### src/rtl/riscv_rf_pkg.sv
// riscv_rf_pkg: shared widths and the writeback entry type for the RF write-port scheduler.
package riscv_rf_pkg;
    localparam int WID_DATA = 32;
    localparam int WID_ADD = 5;
    localparam int NREG = 32;
    localparam logic [WID_ADD-1:0] X0 = '0;
    typedef struct packed {
        logic [WID_ADD-1:0] rd;
        logic [WID_DATA-1:0] data;
    } wb_entry_t;
endpackage

### src/rtl/regfile_wb_scheduler_if.sv
// regfile_wb_scheduler_if: decode, ALU/load writeback and RF write-control signals.
interface regfile_wb_scheduler_if;
    import riscv_rf_pkg::*;
    logic issue_valid;
    logic [WID_ADD-1:0] issue_rs1;
    logic [WID_ADD-1:0] issue_rs2;
    logic [WID_ADD-1:0] issue_rd;
    logic issue_we;
    logic issue_stall;
    logic alu_valid;
    logic [WID_ADD-1:0] alu_rd;
    logic [WID_DATA-1:0] alu_data;
    logic alu_ready;
    logic ld_valid;
    logic [WID_ADD-1:0] ld_rd;
    logic [WID_DATA-1:0] ld_data;
    logic [WID_ADD-1:0] rf_rd;
    logic [WID_DATA-1:0] rf_datain;
    logic rf_we;
    logic [NREG-1:0] busy_vec;
    logic err_sticky;
    modport slave (
        input issue_valid, issue_rs1, issue_rs2, issue_rd, issue_we,
        input alu_valid, alu_rd, alu_data, ld_valid, ld_rd, ld_data,
        output issue_stall, alu_ready, rf_rd, rf_datain, rf_we, busy_vec, err_sticky
    );
    modport master (
        output issue_valid, issue_rs1, issue_rs2, issue_rd, issue_we,
        output alu_valid, alu_rd, alu_data, ld_valid, ld_rd, ld_data,
        input issue_stall, alu_ready, rf_rd, rf_datain, rf_we, busy_vec, err_sticky
    );
endinterface

### src/rtl/wb_fifo.sv
// wb_fifo: small synchronous FIFO holding ALU writebacks that lost the RF port.
module wb_fifo
    import riscv_rf_pkg::*;
#(
    parameter int DEPTH = 2
) (
    input  logic clk,
    input  logic rst_n,
    input  logic push,
    input  logic pop,
    input  wb_entry_t din,
    output wb_entry_t dout,
    output logic full,
    output logic empty,
    output logic [$clog2(DEPTH+1)-1:0] count
);
    localparam int PW = DEPTH > 1 ? $clog2(DEPTH) : 1;
    localparam int CW = $clog2(DEPTH+1);
    wb_entry_t mem_q [DEPTH];
    wb_entry_t mem_d [DEPTH];
    logic [PW-1:0] wp_q, wp_d, rp_q, rp_d;
    logic [CW-1:0] cnt_q, cnt_d;
    logic wr, rd;
    function automatic logic [PW-1:0] inc(input logic [PW-1:0] p);
        return p == PW'(DEPTH-1) ? '0 : p + 1'b1;
    endfunction
    always_comb begin
        wr = push & !full;
        rd = pop & !empty;
        mem_d = mem_q;
        wp_d = wp_q;
        rp_d = rd ? inc(rp_q) : rp_q;
        if (wr) begin
            mem_d[wp_q] = din;
            wp_d = inc(wp_q);
        end
        cnt_d = cnt_q + CW'(wr) - CW'(rd);
    end
    always_ff @(posedge clk or negedge rst_n) begin
        if (!rst_n) begin
            mem_q <= '{default: '0};
            wp_q <= '0;
            rp_q <= '0;
            cnt_q <= '0;
        end else begin
            mem_q <= mem_d;
            wp_q <= wp_d;
            rp_q <= rp_d;
            cnt_q <= cnt_d;
        end
    end
    assign dout = mem_q[rp_q];
    assign full = cnt_q == CW'(DEPTH);
    assign empty = cnt_q == '0;
    assign count = cnt_q;
endmodule

### src/rtl/regfile_wb_scheduler.sv
// regfile_wb_scheduler: busy scoreboard, decode hazard stall and arbitration of the single
// RF write port between load and ALU writeback, driven from a registered W stage.
module regfile_wb_scheduler
    import riscv_rf_pkg::*;
#(
    parameter int FIFO_DEPTH = 2
) (
    input logic clk,
    input logic rst_n,
    regfile_wb_scheduler_if.slave bus
);
    localparam int CW = $clog2(FIFO_DEPTH+1);
    logic [NREG-1:0] busy_q, busy_d;
    logic [WID_ADD-1:0] rf_rd_q, rf_rd_d;
    logic [WID_DATA-1:0] rf_data_q, rf_data_d;
    logic rf_we_q, rf_we_d, err_q, err_d;
    wb_entry_t head, alu_e;
    logic full, empty, push, pop, sel_ld, alu_acc, bypass, issue_fire;
    logic [CW-1:0] count;
    wb_fifo #(.DEPTH(FIFO_DEPTH)) u_fifo (
        .clk(clk), .rst_n(rst_n), .push(push), .pop(pop), .din(alu_e),
        .dout(head), .full(full), .empty(empty), .count(count)
    );
    assign bus.issue_stall = bus.issue_valid & (busy_q[bus.issue_rs1] | busy_q[bus.issue_rs2]
                             | (bus.issue_we & busy_q[bus.issue_rd]));
    assign bus.alu_ready = !full;
    always_comb begin
        alu_e = '{rd: bus.alu_rd, data: bus.alu_data};
        issue_fire = bus.issue_valid & !bus.issue_stall & bus.issue_we;
        sel_ld = bus.ld_valid & (bus.ld_rd != X0);
        alu_acc = bus.alu_valid & !full & (bus.alu_rd != X0);
        pop = !sel_ld & !empty;
        // an idle port with an empty FIFO lets the ALU result go straight to W
        bypass = !sel_ld & (count == '0) & alu_acc;
        push = alu_acc & !bypass;
        rf_we_d = sel_ld | pop | bypass;
        rf_rd_d = sel_ld ? bus.ld_rd : pop ? head.rd : bypass ? bus.alu_rd : rf_rd_q;
        rf_data_d = sel_ld ? bus.ld_data : pop ? head.data : bypass ? bus.alu_data : rf_data_q;
        busy_d = busy_q;
        if (rf_we_q) busy_d[rf_rd_q] = 1'b0;
        if (issue_fire) busy_d[bus.issue_rd] = 1'b1;
        busy_d[X0] = 1'b0;
        err_d = err_q | (rf_we_q & !busy_q[rf_rd_q]);
    end
    always_ff @(posedge clk or negedge rst_n) begin
        if (!rst_n) begin
            busy_q <= '0;
            rf_rd_q <= '0;
            rf_data_q <= '0;
            rf_we_q <= 1'b0;
            err_q <= 1'b0;
        end else begin
            busy_q <= busy_d;
            rf_rd_q <= rf_rd_d;
            rf_data_q <= rf_data_d;
            rf_we_q <= rf_we_d;
            err_q <= err_d;
        end
    end
    assign bus.rf_rd = rf_rd_q;
    assign bus.rf_datain = rf_data_q;
    assign bus.rf_we = rf_we_q;
    assign bus.busy_vec = busy_q;
    assign bus.err_sticky = err_q;
endmodule

### src/flat_wrapper.sv
// flat-port wrapper written by rule: the top's interface ports become plain ports
module regfile_wb_scheduler_flat import riscv_rf_pkg::*;
#(
    parameter int FIFO_DEPTH = 2
)
  (clk, rst_n, bus_issue_valid, bus_issue_rs1, bus_issue_rs2, bus_issue_rd, bus_issue_we, bus_alu_valid, bus_alu_rd, bus_alu_data, bus_ld_valid, bus_ld_rd, bus_ld_data, bus_issue_stall, bus_alu_ready, bus_rf_rd, bus_rf_datain, bus_rf_we, bus_busy_vec, bus_err_sticky);
  regfile_wb_scheduler_if bus_i ();
  input logic clk;
  input logic rst_n;
  input wire logic [$bits(bus_i.issue_valid)-1:0] bus_issue_valid;
  input wire logic [$bits(bus_i.issue_rs1)-1:0] bus_issue_rs1;
  input wire logic [$bits(bus_i.issue_rs2)-1:0] bus_issue_rs2;
  input wire logic [$bits(bus_i.issue_rd)-1:0] bus_issue_rd;
  input wire logic [$bits(bus_i.issue_we)-1:0] bus_issue_we;
  input wire logic [$bits(bus_i.alu_valid)-1:0] bus_alu_valid;
  input wire logic [$bits(bus_i.alu_rd)-1:0] bus_alu_rd;
  input wire logic [$bits(bus_i.alu_data)-1:0] bus_alu_data;
  input wire logic [$bits(bus_i.ld_valid)-1:0] bus_ld_valid;
  input wire logic [$bits(bus_i.ld_rd)-1:0] bus_ld_rd;
  input wire logic [$bits(bus_i.ld_data)-1:0] bus_ld_data;
  output wire logic [$bits(bus_i.issue_stall)-1:0] bus_issue_stall;
  output wire logic [$bits(bus_i.alu_ready)-1:0] bus_alu_ready;
  output wire logic [$bits(bus_i.rf_rd)-1:0] bus_rf_rd;
  output wire logic [$bits(bus_i.rf_datain)-1:0] bus_rf_datain;
  output wire logic [$bits(bus_i.rf_we)-1:0] bus_rf_we;
  output wire logic [$bits(bus_i.busy_vec)-1:0] bus_busy_vec;
  output wire logic [$bits(bus_i.err_sticky)-1:0] bus_err_sticky;
  assign bus_i.issue_valid = bus_issue_valid;
  assign bus_i.issue_rs1 = bus_issue_rs1;
  assign bus_i.issue_rs2 = bus_issue_rs2;
  assign bus_i.issue_rd = bus_issue_rd;
  assign bus_i.issue_we = bus_issue_we;
  assign bus_i.alu_valid = bus_alu_valid;
  assign bus_i.alu_rd = bus_alu_rd;
  assign bus_i.alu_data = bus_alu_data;
  assign bus_i.ld_valid = bus_ld_valid;
  assign bus_i.ld_rd = bus_ld_rd;
  assign bus_i.ld_data = bus_ld_data;
  assign bus_issue_stall = bus_i.issue_stall;
  assign bus_alu_ready = bus_i.alu_ready;
  assign bus_rf_rd = bus_i.rf_rd;
  assign bus_rf_datain = bus_i.rf_datain;
  assign bus_rf_we = bus_i.rf_we;
  assign bus_busy_vec = bus_i.busy_vec;
  assign bus_err_sticky = bus_i.err_sticky;
  regfile_wb_scheduler #(.FIFO_DEPTH(FIFO_DEPTH)) u_core (.clk(clk), .rst_n(rst_n), .bus(bus_i));
endmodule
### config.mk
export PLATFORM = asap7
export DESIGN_NAME = regfile_wb_scheduler_flat
export DESIGN_NICKNAME = d
export VERILOG_FILES = /design/src/rtl/riscv_rf_pkg.sv /design/src/rtl/regfile_wb_scheduler_if.sv /design/src/rtl/wb_fifo.sv /design/src/rtl/regfile_wb_scheduler.sv /design/src/flat_wrapper.sv
export SDC_FILE = /design/constraint.sdc
export NUM_CORES = 1
export LEC_CHECK = 0
export ABC_AREA = 1
export BUFFER_PORTS_ARGS = -buffer_cell BUFx2_ASAP7_75t_R
export CAP_MARGIN = 20
export CORE_ASPECT_RATIO = 1.5
export CORE_MARGIN = 2.5
export CORE_UTILIZATION = 50
export CORNER = TC
export CTS_BUF_LIST = BUFx8_ASAP7_75t_R
export DETAILED_ROUTE_END_ITERATION = 12
export PLACE_DENSITY = 0.73
export SYNTH_ARGS = -nofsm -noshare
export SYNTH_HDL_FRONTEND = slang
export SYNTH_SLANG_ARGS = --single-unit
### constraint.sdc
# times in ps, capacitances in fF
create_clock -name clk -period 565 [get_ports clk]
set_input_delay 28.25 -clock clk [delete_from_list [all_inputs] [get_ports clk]]
set_output_delay 28.25 -clock clk [all_outputs]
set_load 5 [all_outputs]
### asap7_excerpts/config.mk
# Excerpt of asap7/config.mk
# A value set with ?= is a default, which the design's own settings replace.
export DONT_USE_CELLS          = *x1p*_ASAP7* *xp*_ASAP7*
export DONT_USE_CELLS          += SDF* ICG*
export IO_PLACER_H             ?= M4
export IO_PLACER_V             ?= M5
export MIN_ROUTING_LAYER       ?= M2
export MIN_CLK_ROUTING_LAYER   ?= M4
export MAX_ROUTING_LAYER       ?= M7
### asap7_excerpts/tech.lef
# Excerpt of asap7/lef/asap7_tech_1x_201209.lef
LAYER M1
  TYPE ROUTING ;
  DIRECTION VERTICAL ;
  PITCH 0.036 ;
  WIDTH 0.018 ;
END M1
LAYER M2
  TYPE ROUTING ;
  DIRECTION HORIZONTAL ;
  WIDTH 0.018 ;
  PITCH 0.045 0.036 ;
END M2
LAYER M3
  TYPE ROUTING ;
  DIRECTION VERTICAL ;
  PITCH 0.036 ;
  WIDTH 0.018 ;
END M3
LAYER M4
  TYPE ROUTING ;
  DIRECTION HORIZONTAL ;
  PITCH 0.048 ;
  WIDTH 0.024 ;
END M4
LAYER M5
  TYPE ROUTING ;
  DIRECTION VERTICAL ;
  PITCH 0.048 ;
  WIDTH 0.024 ;
END M5
LAYER M6
  TYPE ROUTING ;
  DIRECTION HORIZONTAL ;
  PITCH 0.064 ;
  WIDTH 0.032 ;
END M6
LAYER M7
  TYPE ROUTING ;
  DIRECTION VERTICAL ;
  PITCH 0.064 ;
  WIDTH 0.032 ;
  TYPE ROUTING ;
  DIRECTION VERTICAL ;
END M7
# Excerpt of asap7/lef/asap7sc7p5t_28_R_1x_220121a.lef
SITE asap7sc7p5t
  CLASS CORE ;
  SIZE 0.054 BY 0.270 ;
END asap7sc7p5t
### asap7_excerpts/setRC.tcl
# Excerpt of asap7/setRC.tcl
# kohm/um and fF/um, for estimates until the routed wires are extracted.
set_layer_rc -layer M2 -resistance 4.62311E-02 -capacitance 1.84542E-01
set_layer_rc -layer M3 -resistance 3.63251E-02 -capacitance 1.53955E-01
set_layer_rc -layer M4 -resistance 2.03083E-02 -capacitance 1.89434E-01
set_layer_rc -layer M5 -resistance 1.93005E-02 -capacitance 1.71593E-01
set_layer_rc -layer M6 -resistance 1.18619E-02 -capacitance 1.76146E-01
set_layer_rc -layer M7 -resistance 1.25311E-02 -capacitance 1.47030E-01
set_wire_rc -signal -resistance 3.23151E-02 -capacitance 1.73323E-01
set_wire_rc -clock -resistance 5.13971E-02 -capacitance 1.44549E-01
### asap7_excerpts/cells.lib
/* Parts of the Liberty data used for synthesis and timing (excerpt, values as in the source).
   Cells: for some kinds of gate, the type with the most total area after synthesis of the first
   run. It also covers part of the worst setup path after synthesis of the first run. Some of that
   path's arcs have their delay table, in full. Where several tables fit an arc's edges, the slowest
   sets its delay; tables that set no delay on this path are left out. All files have the units and
   conditions of the first. Other cells, attributes and tables are omitted. */
/* asap7/lib/NLDM/asap7sc7p5t_AO_RVT_TT_nldm_211120.lib.gz */
library (asap7sc7p5t_AO_RVT_TT_nldm_211120) {
  delay_model : table_lookup;
  capacitive_load_unit (1,ff);
  leakage_power_unit : "1pW";
  time_unit : "1ps";
  voltage_unit : "1V";
  nom_temperature : 25;
  nom_voltage : 0.7;
  operating_conditions (PVT_0P7V_25C) {
    process : 1;
    temperature : 25;
    voltage : 0.7;
  }
  lu_table_template (delay_template_7x7_x1) {
    variable_1 : input_net_transition;
    variable_2 : total_output_net_capacitance;
  }
  cell (AO21x2_ASAP7_75t_R) {
    area : 0.10206;
    pin (Y) {
      direction : output;
      function : "(A1 * A2) + (B)";
      timing () {
        related_pin : "B";
        timing_sense : positive_unate;
        timing_type : combinational;
        when : "(!A1 * A2)";
        cell_fall (delay_template_7x7_x1) {
          index_1 ("5, 10, 20, 40, 80, 160, 320");
          index_2 ("1.44, 2.88, 5.76, 11.52, 23.04, 46.08, 92.16");
          values ( \
            "25.3696, 28.8538, 34.6081, 44.69, 63.7281, 101.22, 175.987", \
            "26.6295, 30.1124, 35.8648, 45.9498, 64.9904, 102.484, 177.252", \
            "29.1894, 32.6963, 38.4512, 48.5355, 67.5817, 105.079, 179.854", \
            "34.1224, 37.5864, 43.2999, 53.4148, 72.4574, 109.941, 184.702", \
            "41.351, 45.0152, 50.9748, 61.3728, 80.532, 118.021, 192.775", \
            "52.1815, 56.1485, 62.4255, 72.9773, 92.2579, 129.884, 204.626", \
            "67.6085, 72.0037, 78.7969, 89.6165, 109.178, 146.751, 221.601" \
          );
        }
      }
    }
    pin (A1) {
      direction : input;
      capacitance : 0.556339;
    }
    pin (A2) {
      direction : input;
      capacitance : 0.5718;
    }
    pin (B) {
      direction : input;
      capacitance : 0.572446;
    }
  }
  cell (AOI21x1_ASAP7_75t_R) {
    area : 0.11664;
    leakage_power () {
      value : 126.959;
    }
    pin (Y) {
      direction : output;
      function : "(!A1 * !B) + (!A2 * !B)";
    }
    pin (A1) {
      direction : input;
      capacitance : 1.11252;
    }
    pin (A2) {
      direction : input;
      capacitance : 0.963289;
    }
    pin (B) {
      direction : input;
      capacitance : 1.13437;
    }
  }
}
/* asap7/lib/NLDM/asap7sc7p5t_SEQ_RVT_TT_nldm_220123.lib */
library (asap7sc7p5t_SEQ_RVT_TT_nldm_220123) {
  cell (DFFASRHQNx1_ASAP7_75t_R) {
    area : 0.37908;
    leakage_power () {
      value : 288.555;
    }
    pin (QN) {
      direction : output;
      function : "IQN";
    }
    pin (CLK) {
      direction : input;
      capacitance : 0.462899;
    }
    pin (D) {
      direction : input;
      capacitance : 0.561679;
    }
    pin (RESETN) {
      direction : input;
      capacitance : 0.73979;
    }
    pin (SETN) {
      direction : input;
      capacitance : 1.07945;
    }
    ff (IQN,IQNN) {
      clear : "!SETN";
      clocked_on : "CLK";
      next_state : "!D";
      preset : "!RESETN";
    }
  }
}
/* asap7/lib/NLDM/asap7sc7p5t_SIMPLE_RVT_TT_nldm_211120.lib.gz */
library (asap7sc7p5t_SIMPLE_RVT_TT_nldm_211120) {
  lu_table_template (delay_template_7x7_x1) {
    variable_1 : input_net_transition;
    variable_2 : total_output_net_capacitance;
  }
  cell (NAND2x2_ASAP7_75t_R) {
    area : 0.1458;
    pin (Y) {
      direction : output;
      function : "(!A) + (!B)";
      timing () {
        related_pin : "A";
        timing_sense : negative_unate;
        timing_type : combinational;
        cell_rise (delay_template_7x7_x1) {
          index_1 ("5, 10, 20, 40, 80, 160, 320");
          index_2 ("1.44, 2.88, 5.76, 11.52, 23.04, 46.08, 92.16");
          values ( \
            "10.308, 13.3441, 19.0595, 30.568, 53.4593, 99.1586, 190.513", \
            "12.0015, 14.9962, 20.89, 32.3737, 55.2773, 100.898, 192.259", \
            "15.6461, 18.69, 24.5359, 36.0475, 58.9927, 104.532, 195.885", \
            "21.1904, 25.2834, 32.0861, 43.7188, 66.3631, 112.205, 203.298", \
            "28.903, 34.6813, 43.8463, 58.3173, 81.7271, 126.992, 217.873", \
            "40.2223, 47.9293, 60.3941, 80.5302, 110.895, 157.637, 248.58", \
            "56.9282, 67.1518, 84.3181, 111.403, 153.341, 214.891, 310.729" \
          );
        }
      }
    }
    pin (A) {
      direction : input;
      capacitance : 1.92205;
    }
    pin (B) {
      direction : input;
      capacitance : 2.03952;
    }
  }
  cell (NOR2x1_ASAP7_75t_R) {
    area : 0.08748;
    leakage_power () {
      value : 82.0628;
    }
    pin (Y) {
      direction : output;
      function : "(!A * !B)";
    }
    pin (A) {
      direction : input;
      capacitance : 1.00136;
    }
    pin (B) {
      direction : input;
      capacitance : 1.01718;
    }
  }
  cell (NOR2x2_ASAP7_75t_R) {
    area : 0.1458;
    pin (Y) {
      direction : output;
      function : "(!A * !B)";
      timing () {
        related_pin : "B";
        timing_sense : negative_unate;
        timing_type : combinational;
        cell_rise (delay_template_7x7_x1) {
          index_1 ("5, 10, 20, 40, 80, 160, 320");
          index_2 ("1.44, 2.88, 5.76, 11.52, 23.04, 46.08, 92.16");
          values ( \
            "8.34589, 11.2507, 17.0118, 28.2723, 50.7796, 95.738, 185.601", \
            "9.89096, 12.8734, 18.6496, 29.9308, 52.5435, 97.4514, 187.264", \
            "12.4282, 16.01, 21.7877, 33.1574, 55.6265, 100.49, 190.381", \
            "15.8227, 20.4957, 27.949, 39.6375, 62.1807, 107.256, 196.874", \
            "20.1114, 26.5314, 36.6688, 52.0416, 75.9927, 120.925, 210.315", \
            "25.5267, 34.1195, 47.5992, 68.4126, 100.217, 147.987, 238.288", \
            "32.1251, 43.3743, 61.5303, 89.5269, 132.023, 196.224, 293.337" \
          );
        }
      }
    }
    pin (A) {
      direction : input;
      capacitance : 1.93079;
    }
    pin (B) {
      direction : input;
      capacitance : 2.05083;
    }
  }
}
* Word-level counts from Yosys, hierarchy flattened *
Cells that the tools add are included.

storage, ports and cells
  register bits = 148
  input bits = 95
  output and inout bits = 73
  logic and storage cells = 91

cells by class
  $add $sub $neg = 4
  order comparisons = 9
  eq/ne operators = 1
  mux-type cells = 28
  bitwise operators = 24
  reduce and logical (&&, ||, !) cells = 13

operators with widths
  kind                 number
  $mux 32              5
  $mux 37              4
  $bwmux 74            1
  $demux 37 s1         1
  $and 32x32->32       1
  $not 32->32          1
  $or 32x32->32        1
  $lt 5x6->1 const B   4
  $bmux 1 s5           4
  $mux 5               3
  $and 1x1->1          14
  $demux 1 s5          2
  $ge 5x1->1 const B   2
  $reduce_bool 5->1    2
  $mux 1               8
  $logic_not 1->1      6
  $or 1x1->1           5
  $ge 2x2->1 const B   2
  $not 1->2            2
  $logic_and 1x1->1    3
  $reduce_bool 3->1    1
  $add 1x1->1 const B  2
  $add 2x1->2          1
  $eq 2x2->1 const B   1
  3 further kinds      3

* Longest topological paths before layout *
Gate-level depths: netlist of the first run.

  depth after elaboration = 10
  mapped depth = 13
  gate-level depth less buffers = 10

* Modules after synthesis *
A second synthesis of the first run with hierarchy kept.

second synthesis, totals
  cells, all modules = 1025
  area, all modules = 142.782 um2

by module, submodules not included
  module                instances  cells each  area an instance (um2)  seq. area each (um2)
  regfile_wb_scheduler  1          674         85.847                  26.536
  wb_fifo               1          351         56.935                  29.568

* Least setup slack after synthesis of the first run *
OpenSTA, ideal clock, no wires.

  path type = reg-to-reg
  start point = reg u_core.u_fifo.cnt_q[0] (netlist: u_core.u_fifo.count[0])
  end point = reg u_core.u_fifo.mem_q[2] in the netlist's numbering
  setup time = 8.4 ps
  arrival time = 305.0 ps
  required time = 556.6 ps
  path slack = 251.6 ps
  stages on the path, launching flop included = 11
  path buffers = 2
  period minus slack after synthesis = 313.4 ps
  path through = DFFASRHQNx1 NAND2x2 AND2x4 OA21x2 INVx3 AO21x2 NOR2x2 BUFx12f BUFx12f NOR2x2 AO21x2

on the way
  longest elaborated chain between the ends = 8
  elaborated cells on any way between the ends = 10
  classes of those cells = eq/ne (1); bitwise (6); reduce/logical (3)

ends and longest elaborated chain
  what                       RTL line                    text
  start: declaration         wb_fifo.sv:22               logic [CW-1:0] cnt_q, cnt_d;
  start signal: assignment   wb_fifo.sv:49               cnt_q <= cnt_d;
  $eq 2x2->1 (*)             wb_fifo.sv:53               assign full = cnt_q == CW'(DEPTH);
  $logic_not 1->1 (*)        -
  via bus_alu_ready          flat_wrapper.sv:22          output wire logic [$bits(bus_i.alu_ready)-1:0] bus_alu_ready;
  $and 1x1->1 (2 in series)  regfile_wb_scheduler.sv:31  alu_acc = bus.alu_valid & !full & (bus.alu_rd != X0);
  $and 1x1->1                regfile_wb_scheduler.sv:34  bypass = !sel_ld & (count == '0) & alu_acc;
  $logic_not 1->1            regfile_wb_scheduler.sv:35  push = alu_acc & !bypass;
  $and 1x1->1                regfile_wb_scheduler.sv:35
  $and 1x1->1 (*)            wb_fifo.sv:28               wr = push & !full;
  end signal: assignment     wb_fifo.sv:46               mem_q <= mem_d;
  end: declaration           wb_fifo.sv:19               wb_entry_t mem_q [DEPTH];

Mark *: on every way through the listed nets, which the timed path passes. The rest lies on a longest branch.
A chain may end at the register's enable or synchronous reset.

* Final worst setup path of the first run *
  start point = reg u_core.u_fifo.cnt_q[0] (netlist: u_core.u_fifo.count[0])
  end point = reg u_core.u_fifo.mem_q[58] in the netlist's numbering

on the way
  longest elaborated chain between the ends = 8
  elaborated cells on any way between the ends = 10
  classes of those cells = eq/ne (1); bitwise (6); reduce/logical (3)

ends and longest elaborated chain
  what                       RTL line
  $eq 2x2->1                 wb_fifo.sv:53
  $logic_not 1->1            wb_fifo.sv:28, regfile_wb_scheduler.sv:31
  $and 1x1->1 (2 in series)  regfile_wb_scheduler.sv:31
  $and 1x1->1                regfile_wb_scheduler.sv:34
  $logic_not 1->1            regfile_wb_scheduler.sv:35
  $and 1x1->1                regfile_wb_scheduler.sv:35
  $and 1x1->1 (*)            wb_fifo.sv:28

Mark *: on every way between the ends. The rest lies on a longest branch, timed or not.

* The excerpt's cells in the synthesized netlist of the first run *
instances and area
  cell type                      number  area of all instances (um2)
  DFFASRHQNx1                    148     56.104
  NOR2x1                         135     11.810
  AOI21x1                        79      9.215
  NOR2x2                         63      9.185
  AO21x2                         61      6.226
  NAND2x2                        3       0.437
  types not in the excerpt (29)  559     53.961
  all cells                      1048    146.937

* Cell delays on the worst setup path before layout of the first run *
OpenSTA, ideal clock, no wires.

start of the path
  path type = reg-to-reg
  launch clock arrival = 0.0 ps

arcs
  cell type    timing arc  edge in and out  slew at the input (ps)  load capacitance (fF)  cell delay (ps)
  DFFASRHQNx1  CLK -> QN   rise -> fall     0.0                     4.05                   70.9
  NAND2x2      A -> Y      fall -> rise     45.6                    5.99                   34.2
  AND2x4       B -> Y      rise -> rise     39.8                    0.57                   25.3
  OA21x2       B -> Y      rise -> rise     7.7                     2.76                   25.8
  INVx3        A -> Y      rise -> fall     17.8                    4.33                   12.3
  AO21x2       B -> Y      fall -> fall     13.9                    5.01                   35.4
  NOR2x2       B -> Y      fall -> rise     23.2                    2.88                   16.7
  BUFx12f      A -> Y      rise -> rise     22.3                    12.99                  23.9
  BUFx12f      A -> Y      rise -> rise     15.4                    20.51                  24.8
  NOR2x2       B -> Y      rise -> fall     21.3                    0.57                   10.1
  AO21x2       B -> Y      fall -> fall     14.5                    0.56                   25.7

at the end point
  arrival time = 305.0 ps
  required time = 556.6 ps
  path slack = 251.6 ps

==> impl_metrics.env, run 1 <==
export IMPL_hold_end="u_core.u_fifo.mem_q[68]"
export IMPL_drt_iter0_drc=227
export IMPL_period_share_pct=70.7
export IMPL_critical_path_max_fanout=28
export IMPL_slowest_stage="NOR2x2_ASAP7_75t_R"
export IMPL_fmax_mhz=2500
export IMPL_cts_max_path_buffers=2
export IMPL_dp_hpwl_mm=2.76
export IMPL_placed_cells=1466
export IMPL_cts_clk_slew_worst_paths_ps=18
export IMPL_tritoncts="built"
export IMPL_via_count_of_the_first_global_routing_pass=10313
export IMPL_drt_drc=0
export IMPL_full_die_area_um2=494
export IMPL_die_y_um=26.0
export IMPL_worst_setup_path_start_kind="flop"
export IMPL_drive_above_1_share_pct=37.1
export IMPL_timing_worst_slew_pin_value_ps=229
export IMPL_design_portCount=168
export IMPL_cts_buffers=17
export IMPL_setup_reg_to_reg_worst_slack_ps=166
export IMPL_static_leakage_power_nw=118
export IMPL_place_worst_setup_slack_ps=172
export IMPL_cp_arrival_ps=445
export IMPL_timing_setup_critical_path_class="reg2reg"
export IMPL_yosys_warnings=1
export IMPL_number_of_endpoints_with_negative_hold_slack_in_the_final_report=0
export IMPL_area_growth_synth_to_final_pct=20.6
export IMPL_relSlewSlack_pct=28.5
export IMPL_cp_cell_sequence="NAND2x2 -> AND2x4 -> OA21x2 -> INVx3 -> AO21x2 -> NOR2x2 -> BUFx3 -> AO21x2"
export IMPL_synthesis_area_um2=147
export IMPL_hold_path_startpoint="bus_alu_data[31]"
export IMPL_clkLatencyLatePin_ps=65
export IMPL_critical_path_top_delay_family="simple AND/OR/NAND/NOR gates"
export IMPL_power_switching_share_pct=45.3
export IMPL_rsz0062_at_grt="no"
export IMPL_worst_ep_required_time_ps=610
export IMPL_port_buffer_count=166
export IMPL_cts_htree_levels=4
export IMPL_std_cell_rows=77
export IMPL_ir_drop_uv=3620
export IMPL_chip_width_um=19.0
export IMPL_min_delay_path_depth=3
export IMPL_clock_sink_count=148
export IMPL_finalWirelength_mm=3.68
export IMPL_postCtsSetupRepairBufs=0
export IMPL_postSynthRegisterBits=148
export IMPL_period_needed_ps=399
export IMPL_postLayoutCoreUtil_pct=61.2
export IMPL_power_clock_fraction_pct=11.7
export IMPL_detail_route_wl_per_cell_um=2.26
export IMPL_status="complete, no violations"
export IMPL_layout_filler_cells=1620
export IMPL_avgViaCountPerCell=6.78
export IMPL_synthFlopType="DFFASRHQNx1_ASAP7_75t_R"
export IMPL_grt_total_usage_pct=8.93
export IMPL_p_total_mw=2.05
export IMPL_postLayoutSetupSlackWorst_ps=166
export IMPL_total_switching_power_uw=928
export IMPL_timing_max_transition_violations_final=0
export IMPL_worstSetupEndpointType="flop"
export IMPL_first_pass_grt_wire_length_mm=5.66
export IMPL_timing_max_cap_violations=0
export IMPL_register_area_um2=56.1
export IMPL_timing_critical_path_mode_cell="AO21x2_ASAP7_75t_R"
export IMPL_fin_tns_setup_ps=0
export IMPL_r2r_start="u_core.u_fifo.count[0]"
export IMPL_final_setup_skew_ps=4.94
export IMPL_post_synthesis_sequential_area_ratio_pct=38.2
export IMPL_worstRegToRegCells=8
export IMPL_pwr_density_cell_nw_per_um2=11600
export IMPL_synth_avg_cell_area_um2=0.140
export IMPL_setup_viol=0
export IMPL_vias=11021
export IMPL_postSynth_asyncResetShare_pct=100
export IMPL_critical_path_buf_inv_count=2
export IMPL_power_share_combinational_pct=55.5
export IMPL_antenna_violating_nets_post_route=0
export IMPL_fin_cells=1626
export IMPL_critical_path_max_stage_delay_ps=79
export IMPL_cp_depth=8
export IMPL_hp_class="in2reg"
export IMPL_gp_congestion=0.608
export IMPL_detail_route_first_pass_iterations=4
export IMPL_multi_input_comb_area_um2=78.1
export IMPL_intPower_mw=1.12
export IMPL_largest_net_degree_at_the_start_of_global_routing=97
export IMPL_globalRoute_totalOverflow=0
export IMPL_power_share_sequential_pct=32.8
export IMPL_initial_utilization_pct=50.7
export IMPL_mapped_cells=1048
export IMPL_finish_net_count=1554
export IMPL_yosys_cell_types=35
export IMPL_r2r_endpoint="u_core.u_fifo.mem_q[58]"
export IMPL_antennaDiodeCount=0
export IMPL_cts_root_buffer_cell="BUFx8_ASAP7_75t_R"
export IMPL_fp_coreArea_um2=290
synth_stat cells (7+ instances only):
library cell / instances / area [µm²]
AOI21x1_ASAP7_75t_R: 79 / 9.21
NAND2x1_ASAP7_75t_R: 86 / 7.52
BUFx3_ASAP7_75t_R: 12 / 1.05
OR5x1_ASAP7_75t_R: 7 / 0.816
AND3x1_ASAP7_75t_R: 22 / 1.92
OA21x2_ASAP7_75t_R: 40 / 4.08
AND2x2_ASAP7_75t_R: 24 / 2.10
OAI21x1_ASAP7_75t_R: 78 / 9.10
BUFx2_ASAP7_75t_R: 27 / 1.97
DFFASRHQNx1_ASAP7_75t_R: 148 / 56.1
AOI22x1_ASAP7_75t_R: 28 / 4.08
NOR2x1_ASAP7_75t_R: 135 / 11.8
AO21x1_ASAP7_75t_R: 68 / 5.95
AO21x2_ASAP7_75t_R: 61 / 6.23
BUFx6f_ASAP7_75t_R: 7 / 1.02
NOR2x2_ASAP7_75t_R: 63 / 9.19
INVx1_ASAP7_75t_R: 90 / 3.94
AO22x1_ASAP7_75t_R: 20 / 2.62
BUFx12f_ASAP7_75t_R: 13 / 3.41
per-stage QoR:
| stage | hold WS [ps] | instance area (µm²) |
|---|---|---|
| floorplan | 7.09 | 153 |
| global placement | 54.6 | 164 |
| detailed placement | 54.8 | 164 |
| CTS | 0.0987 | 177 |
| global route | 1.55 | 177 |
| finish | 4.85 | 177 |
per-layer routing:
layer  part of all wire [%]  GRT usage [%]  up-vias  wire (µm)
M5                      3.9           2.94        0        142
M7                        0              0        -          0
M2                       32           17.4     6059       1180
M3                       53           19.5      702       1940
M1                        -              -     4153          -
M6                        0              0        0          0
M4                       11           3.59      107        419
repair_timing:
action,4_1_cts,5_1_grt
setup endpoints to repair,0,0
hold buffers,126,2
resized for setup,0,0
hold endpoints to repair,163,3
sequential cells by signal, summed over array words and instances (netlist names):
name,flops
u_core.u_fifo.mem_q,74
u_core.u_fifo.wp_q,1
u_core.bus.rf_we,1
u_core.bus.busy_vec,31
u_core.bus.err_sticky,1
u_core.u_fifo.rp_q,1
u_core.bus.rf_rd,5
u_core.u_fifo.count,2
u_core.bus.rf_datain,32
placed cells by master (no fill, tap or decap), drive strengths merged:
cell,instances
NAND3,1
OR5,7
AOI211,4
TIELO,1
OR4,2
DFFASRHQN,148
AND2,25
BUF,325
OA21,40
NOR2,198
AOI22,28
AO22,20
OAI22,6
NAND2,89
AOI21,79
INV,116
AND3,22
OR3,2
TIEHI,148
AO21,129
OAI21,78
XOR2,4
layout make-up:
| class | count | area share, % |
|---|---|---|
| multi-input cells | 734 | 44.1 |
| tie cells | 149 | 3.68 |
| flip-flops and latches | 148 | 31.7 |
| well taps | 154 | 2.53 |
| clock buffers | 18 | 1.78 |
| inverters | 102 | 2.74 |
| clock inverters | 14 | 0.617 |
| repair buffers | 307 | 12.9 |
power by group through the flow:
stage	Sequential, mW	Combinational [mW]	Clock, mW
after global routing	0.683	1.19	0.253
after floorplan	0.661	0.941	0
after detailed placement	0.680	1.09	0
after CTS	0.673	1.14	0.242
after global placement	0.677	1.08	0
final	0.673	1.14	0.240
worst reg2reg max path, delay by kind of cell, from the launching register on:
family	cells	stage delay [ps]
AO/OA/AOI/OAI	3	96
flip-flops	1	78
AND/OR/NAND/NOR	3	125
buffers and inverters	2	81
cells by family after synthesis:
group	synth area share [%]
other	0.0595
DFF	38.2
buffers and inverters	8.60
and+or+nand+nor	23.6
AOI/OAI and AO/OA	29.2
xor gates and xnor gates	0.437
worst max-delay path by stage:
stage / start / to / slack, ps
4_1_cts: u_core.u_fifo.count[0] / u_core.u_fifo.mem_q[58] / 168
2_1_floorplan: u_core.u_fifo.count[0] / u_core.u_fifo.mem_q[2] / 252
3_3_place_gp: bus_issue_rd[0] / u_core.bus.busy_vec[6] / 175
5_1_grt: u_core.u_fifo.count[0] / u_core.u_fifo.mem_q[73] / 154
6_report: u_core.u_fifo.count[0] / u_core.u_fifo.mem_q[58] / 166
3_5_place_dp: bus_issue_rd[0] / u_core.bus.busy_vec[7] / 172
Note: power is estimated with default switching activity, not from simulation.
==> inputs of run 2 (changes only) <==
Settings changed: ABC_AREA 1 to 0, PLACE_DENSITY 0.73 to 0.76.
Clock period 565 ps to 365 ps, I/O delays scaled along.
==> run 2 against run 1 <==
The flow now finishes with violations (negative setup slack). Combinational power is 40% higher. Hold slack got worse by 3.6 ps. Sequential cell count did not move. Global-route usage up 0.73 points.
==> impl_metrics.env, run 2 <==
export IMPL_fp_coreArea_um2=261
export IMPL_static_leakage_power_nw=114
export IMPL_synth_avg_cell_area_um2=0.131
export IMPL_chip_width_um=18.3
export IMPL_hp_class="in2async"
export IMPL_final_area_um2=164
export IMPL_setup_viol=1
export IMPL_largest_register_ff_count=74
export IMPL_power_share_sequential_pct=32.3
export IMPL_design_portCount=168
export IMPL_vias=11171
export IMPL_synthesis_area_um2=133
export IMPL_rsz0062_at_grt="yes"
export IMPL_fin_tns_setup_ps=-15.3
export IMPL_period_needed_ps=380
export IMPL_dp_hpwl_mm=2.73
export IMPL_violations_in_the_final_reports="negative setup slack"
export IMPL_timing_max_cap_violations=0
export IMPL_power_clock_fraction_pct=12.7
export IMPL_timing_setup_critical_path_class="reg2out"
export IMPL_yosys_warnings=1
export IMPL_port_buffer_count=166
export IMPL_multi_input_comb_area_um2=64.9
export IMPL_dpl_instance_area_um2=153
export IMPL_mapped_cells=1012
export IMPL_largest_net_degree_at_the_start_of_global_routing=76
export IMPL_ir_drop_uv=4760
export IMPL_cts_htree_levels=4
export IMPL_post_synthesis_sequential_area_ratio_pct=42.2
export IMPL_postLayoutCoreUtil_pct=62.9
export IMPL_status="finished with violations"
export IMPL_power_switching_share_pct=42.0
export IMPL_detail_route_wl_per_cell_um=2.37
export IMPL_period_share_pct=104
export IMPL_cts_buffers=17
export IMPL_first_pass_grt_wire_length_mm=5.64
export IMPL_timing_max_transition_violations_final=0
export IMPL_drt_iter0_drc=278
export IMPL_total_switching_power_mw=1.22
export IMPL_layout_filler_cells=1422
export IMPL_relSlewSlack_pct=40.1
export IMPL_worstSetupEndpointType="output pin"
export IMPL_yosys_cell_types=35
export IMPL_clkLatencyLatePin_ps=64
export IMPL_postSynthRegisterBits=148
export IMPL_grt_total_usage_pct=9.66
export IMPL_antenna_violating_nets_post_route=0
export IMPL_die_y_um=25.0
export IMPL_final_setup_skew_ps=4.03
export IMPL_critical_path_max_fanout=5
export IMPL_avgViaCountPerCell=7.18
export IMPL_cp_arrival_ps=362
export IMPL_area_growth_synth_to_final_pct=23.4
export IMPL_register_name_with_the_most_flops="u_core.u_fifo.mem_q"
export IMPL_full_die_area_um2=458
export IMPL_number_of_endpoints_with_negative_hold_slack_in_the_final_report=0
export IMPL_fmax_mhz=2630
export IMPL_final_cell_mix="BUFx2_ASAP7_75t_R (241), AO21x1_ASAP7_75t_R (158), DFFASRHQNx1_ASAP7_75t_R (148), TIEHIx1_ASAP7_75t_R (148), INVx1_ASAP7_75t_R (132)"
export IMPL_timing_worst_slew_pin_value_ps=192
export IMPL_intPower_mw=1.68
export IMPL_postSynth_asyncResetShare_pct=100
export IMPL_synth_top_area_cell="DFFASRHQNx1_ASAP7_75t_R"
export IMPL_post_synth_most_frequent_cells="AO21x1_ASAP7_75t_R (159), DFFASRHQNx1_ASAP7_75t_R (148), INVx1_ASAP7_75t_R (132), NAND2x1_ASAP7_75t_R (95), NOR2x1_ASAP7_75t_R (90)"
export IMPL_drive_above_1_share_pct=37.5
export IMPL_synth_top_cell_area_share_pct=42.2
export IMPL_clock_sink_count=148
export IMPL_detail_route_first_pass_iterations=4
export IMPL_synthFlopType="DFFASRHQNx1_ASAP7_75t_R"
export IMPL_worst_setup_path_start_kind="flop"
export IMPL_globalRoute_totalOverflow=0
export IMPL_drt_drc=0
export IMPL_register_area_um2=56.1
export IMPL_cts_max_path_buffers=2
export IMPL_most_instantiated_library_cell_after_synthesis="AO21x1_ASAP7_75t_R"
export IMPL_cts_clk_slew_worst_paths_ps=17
export IMPL_p_total_mw=2.90
export IMPL_pwr_density_cell_nw_per_um2=17700
export IMPL_via_count_of_the_first_global_routing_pass=10299
export IMPL_synth_top_cells_by_area="DFFASRHQNx1_ASAP7_75t_R (42%), AO21x1_ASAP7_75t_R (10%), NAND2x1_ASAP7_75t_R (6.2%), NOR2x1_ASAP7_75t_R (5.9%), AND2x2_ASAP7_75t_R (5.0%)"
export IMPL_tritoncts="built"
export IMPL_initial_utilization_pct=51.0
export IMPL_power_share_combinational_pct=55.1
export IMPL_postLayoutSetupSlackWorst_ps=-15.3
export IMPL_std_cell_rows=73
export IMPL_mostFrequentLayoutCell="BUFx2_ASAP7_75t_R"
export IMPL_finish_net_count=1492
export IMPL_finalWirelength_mm=3.69
export IMPL_antennaDiodeCount=0
export IMPL_gp_congestion=0.668
export IMPL_cts_root_buffer_cell="BUFx8_ASAP7_75t_R"
export IMPL_worst_ep_required_time_ps=347
run 2: changes by cell type after synthesis, sizes merged, moves of 25 or more:
cell   delta
AND2     +51
AO21     +30
AO222    +31
AOI21    -58
AOI22    -25
INV      +32
NOR2    -108
OA211    +33
OAI21    -76
run 2: what timing repair did:
action / 4_1_cts / 5_1_grt
cloned: 1 / 0
setup endpoints to repair: 1 / 12
pin swaps: 4 / 1
endpoints found under the hold margin: 102 / 0
hold buffers: 77 / 0
setup buffers: 14 / 1
gates resized for setup: 2 / 1
run 2: worst paths after layout:
| check | cells past startpoint | slack, ps | startpoint | to |
|---|---|---|---|---|
| max | 8 | -15 | u_core.bus.busy_vec[23] | bus_issue_stall |
| min | 3 | 1 | rst_n | u_core.u_fifo.mem_q[20] |
| max reg2reg | 7 | 8 | u_core.u_fifo.count[1] | u_core.u_fifo.mem_q[53] |
| min reg2reg | 1 | 57 | u_core.bus.err_sticky | u_core.bus.err_sticky |
| max in group asynchronous | 3 | 293 | rst_n | u_core.bus.busy_vec[20] |
| min in group clk | 3 | 10 | bus_ld_rd[1] | u_core.bus.rf_rd[1] |
run 2: layout make-up:
class	count	share of cell area [%]
tie	149	3.97
sequential	148	34.2
inverter	134	3.60
multi-input combinational	658	39.5
tap	146	2.59
timing repair buffer	289	13.6
clock inverter	14	0.640
clock buffer	18	1.92
run 2: power groups by stage:
| stage | registers (mW) | logic (mW) | clock network [mW] |
|---|---|---|---|
| after floorplan | 0.925 | 1.29 | 0 |
| after global placement | 0.943 | 1.54 | 0 |
| after detailed placement | 0.948 | 1.55 | 0 |
| after CTS | 0.933 | 1.59 | 0.371 |
| after global routing | 0.946 | 1.67 | 0.386 |
| final | 0.935 | 1.60 | 0.367 |
run 2: per-layer routing:
metal	share of wire [%]	vias up	wire [µm]	GRT usage, %
M4	13	176	468	4.15
M7	0	-	0	0
M6	0.027	0	1	0
M3	49	895	1820	20.0
M2	30	6021	1120	17.9
M1	-	4077	-	-
M5	7.8	2	289	5.31
run 2: worst max-delay path: stages, from the launching register on:
cell and delay, ps:
DFFASRHQNx1_ASAP7_75t_R 92, NAND2x1_ASAP7_75t_R 21, OA211x2_ASAP7_75t_R 29, OR3x1_ASAP7_75t_R 16
AND4x1_ASAP7_75t_R 33, AOI211x1_ASAP7_75t_R 33, AND3x4_ASAP7_75t_R 38, NOR2x1_ASAP7_75t_R 10
BUFx3_ASAP7_75t_R 23
run 2: cell families after synthesis:
family                    synth area share, %
and+or+nand+nor                          22.5
DFF                                      42.2
other                                  0.0658
AOI/OAI and AO/OA                        26.0
buffers and inverters                    9.11
xor gates and xnor gates                0.241
run 2: per-stage QoR:
stage	setup slack, ps	std cells	hold slack, ps
floorplan	38.7	1159	-2.91
global placement	15.8	1432	33.3
detailed placement	14.2	1432	34.1
CTS	-16.9	1556	4.21
global route	-24.7	1556	0.451
finish	-15.3	1556	1.20
==> inputs of run 3 (changes only) <==
Settings changed: HOLD_SLACK_MARGIN set to 3.0, SLEW_MARGIN set to 20.
==> run 3 against run 2 <==
The run still ends with negative setup slack unresolved. Clock-buffer cell count unchanged. Hold slack better by 8.4 ps. Sequential share of layout area about the same. Clock skew barely moved. Clock power about the same.
==> impl_metrics.env, run 3 (same netlist as run 2, synthesis figures left out) <==
export IMPL_first_pass_grt_wire_length_mm=5.64
export IMPL_detail_route_first_pass_iterations=6
export IMPL_fin_tns_setup_ps=-15.1
export IMPL_power_switching_share_pct=42.0
export IMPL_area_growth_synth_to_final_pct=23.4
export IMPL_hp_class="in2reg"
export IMPL_pwr_density_cell_nw_per_um2=17700
export IMPL_fmax_mhz=2630
export IMPL_timing_max_cap_violations=0
export IMPL_largest_register_ff_count=74
export IMPL_drive_above_1_share_pct=37.6
export IMPL_chip_width_um=18.3
export IMPL_timing_max_transition_violations_final=0
export IMPL_grt_total_usage_pct=9.66
export IMPL_critical_path_max_stage_delay_ps=92
export IMPL_postLayoutSetupSlackWorst_ps=-15.1
export IMPL_cts_clk_slew_worst_paths_ps=16
export IMPL_min_delay_path_depth=3
export IMPL_critPathCapture="bus_issue_stall"
export IMPL_worstSetupEndpointType="output pin"
export IMPL_status="finished with violations"
export IMPL_final_area_um2=164
export IMPL_antenna_violating_nets_post_route=0
export IMPL_port_buffer_count=166
export IMPL_groute_layer_m2_usage_pct=17.9
export IMPL_total_switching_power_mw=1.22
export IMPL_ir_drop_uv=4760
export IMPL_worstRegToRegCells=7
export IMPL_vias=11078
export IMPL_final_cell_mix="BUFx2_ASAP7_75t_R (242), AO21x1_ASAP7_75t_R (158), DFFASRHQNx1_ASAP7_75t_R (148), TIEHIx1_ASAP7_75t_R (148), INVx1_ASAP7_75t_R (132)"
export IMPL_power_share_combinational_pct=55.1
export IMPL_slowest_stage="DFFASRHQNx1_ASAP7_75t_R"
export IMPL_relSlewSlack_pct=39.5
export IMPL_finish_net_count=1493
export IMPL_fp_coreArea_um2=261
export IMPL_period_share_pct=104
export IMPL_worst_setup_path_start_kind="flop"
export IMPL_antennaDiodeCount=0
export IMPL_power_clock_fraction_pct=12.7
export IMPL_cp_arrival_ps=362
export IMPL_rsz0062_at_grt="yes"
export IMPL_clock_sink_count=148
export IMPL_cp_cell_sequence="NAND2x1 -> OA211x2 -> OR3x1 -> AND4x1 -> AOI211x1 -> AND3x4 -> NOR2x1 -> BUFx3"
export IMPL_r2r_start="u_core.u_fifo.count[1]"
export IMPL_setup_viol=1
export IMPL_worstSetupStartpoint="u_core.bus.busy_vec[23]"
export IMPL_std_cell_rows=73
export IMPL_intPower_mw=1.68
export IMPL_setup_reg_to_reg_worst_slack_ps=8
export IMPL_tritoncts="built"
export IMPL_violations_in_the_final_reports="negative setup slack"
export IMPL_grt_m3_usage_pct=20.0
export IMPL_cts_root_buffer_cell="BUFx8_ASAP7_75t_R"
export IMPL_cts_htree_levels=4
export IMPL_drt_drc=0
export IMPL_number_of_endpoints_with_negative_hold_slack_in_the_final_report=0
export IMPL_final_setup_skew_ps=4.01
export IMPL_die_y_um=25.0
export IMPL_gp_congestion=0.668
export IMPL_static_leakage_power_nw=114
export IMPL_globalRoute_totalOverflow=0
export IMPL_timing_worst_slew_pin_value_ps=194
export IMPL_critical_path_max_fanout=5
export IMPL_detail_route_wl_per_cell_um=2.37
export IMPL_full_die_area_um2=458
export IMPL_largest_net_degree_at_the_start_of_global_routing=76
export IMPL_mostFrequentLayoutCell="BUFx2_ASAP7_75t_R"
export IMPL_finalWirelength_mm=3.69
export IMPL_initial_utilization_pct=51.0
export IMPL_cts_max_path_buffers=2
export IMPL_place_worst_setup_slack_ps=14.2
export IMPL_use_m4_pct=4.15
export IMPL_avgViaCountPerCell=7.11
export IMPL_register_name_with_the_most_flops="u_core.u_fifo.mem_q"
export IMPL_drt_iter0_drc=279
export IMPL_timing_setup_critical_path_class="reg2out"
export IMPL_clkLatencyLatePin_ps=65
export IMPL_dpl_instance_area_um2=153
export IMPL_power_share_sequential_pct=32.3
export IMPL_period_needed_ps=380
export IMPL_r2r_endpoint="u_core.u_fifo.mem_q[53]"
export IMPL_p_total_mw=2.90
export IMPL_grt_busiest_layer="M3"
export IMPL_via_count_of_the_first_global_routing_pass=10299
export IMPL_worst_ep_required_time_ps=347
export IMPL_design_portCount=168
export IMPL_dp_hpwl_mm=2.73
export IMPL_cts_buffers=17
[run 3: changes by cell type in the layout (fill, tap and decap cells not counted)]
cell / previous run / this run
BUFx2_ASAP7_75t_R: 241 / 242
[run 3: area by class of cell]
| class | instances | area [µm²] |
|---|---|---|
| timing repair buffer | 290 | 22.3 |
| multi-input combinational | 658 | 64.9 |
| fill | 1423 | 96.6 |
| inverter | 134 | 5.90 |
| clock inverter | 14 | 1.05 |
| tie | 149 | 6.52 |
| sequential | 148 | 56.1 |
| clock buffer | 18 | 3.15 |
| tap | 146 | 4.26 |
[run 3: stage by stage]
stage,instances,hold slack [ps],utilization [%]
floorplan,1159,-2.91,-
global placement,1432,33.3,58.6
detailed placement,1432,34.1,58.6
CTS,1556,4.21,62.9
global route,1557,4.62,63.0
finish,1557,9.55,63.0
[run 3: worst min-delay path by stage]
stage / endpoint / slack (ps) / startpoint
after floorplan: u_core.bus.busy_vec[10] / -3 / rst_n
after CTS: u_core.u_fifo.mem_q[22] / 4 / rst_n
after detailed placement: u_core.bus.busy_vec[10] / 34 / rst_n
after global routing: u_core.bus.rf_rd[1] / 5 / bus_ld_rd[1]
after global placement: u_core.bus.busy_vec[10] / 33 / rst_n
final: u_core.bus.rf_rd[1] / 10 / bus_ld_rd[1]
[run 3: power groups by stage]
stage / Combinational [mW] / Sequential [mW] / Clock [mW]
2_1_floorplan: 1.29 / 0.925 / 0
3_3_place_gp: 1.54 / 0.943 / 0
3_5_place_dp: 1.55 / 0.948 / 0
4_1_cts: 1.59 / 0.933 / 0.371
5_1_grt: 1.67 / 0.946 / 0.386
6_report: 1.60 / 0.935 / 0.367
[run 3: repair_timing]
item                                    in CTS  in global routing
hold endpoints to repair                   102                  2
resized for setup                            2                  1
setup buffers                               14                  1
endpoints found under the setup margin       1                 12
hold buffers                                77                  1
pin swaps                                    4                  1
cloned                                       1                  0
[run 3: worst max-delay path, delay by kind of cell (launching register included)]
family | cells | cell delay (ps)
flip-flops | 1 | 92
buffers and inverters | 1 | 23
AND/OR/NAND/NOR | 5 | 119
AO/OA/AOI/OAI | 2 | 61
[run 3: metal layers]
layer  vias up  wire length [µm]  part of all wire (%)
M7           -                 0                     0
M6           0                 3                 0.081
M5           2               298                   8.1
M4         181               473                    13
M3         896              1810                    49
M2        5920              1100                    30
M1        4079                 -                     -
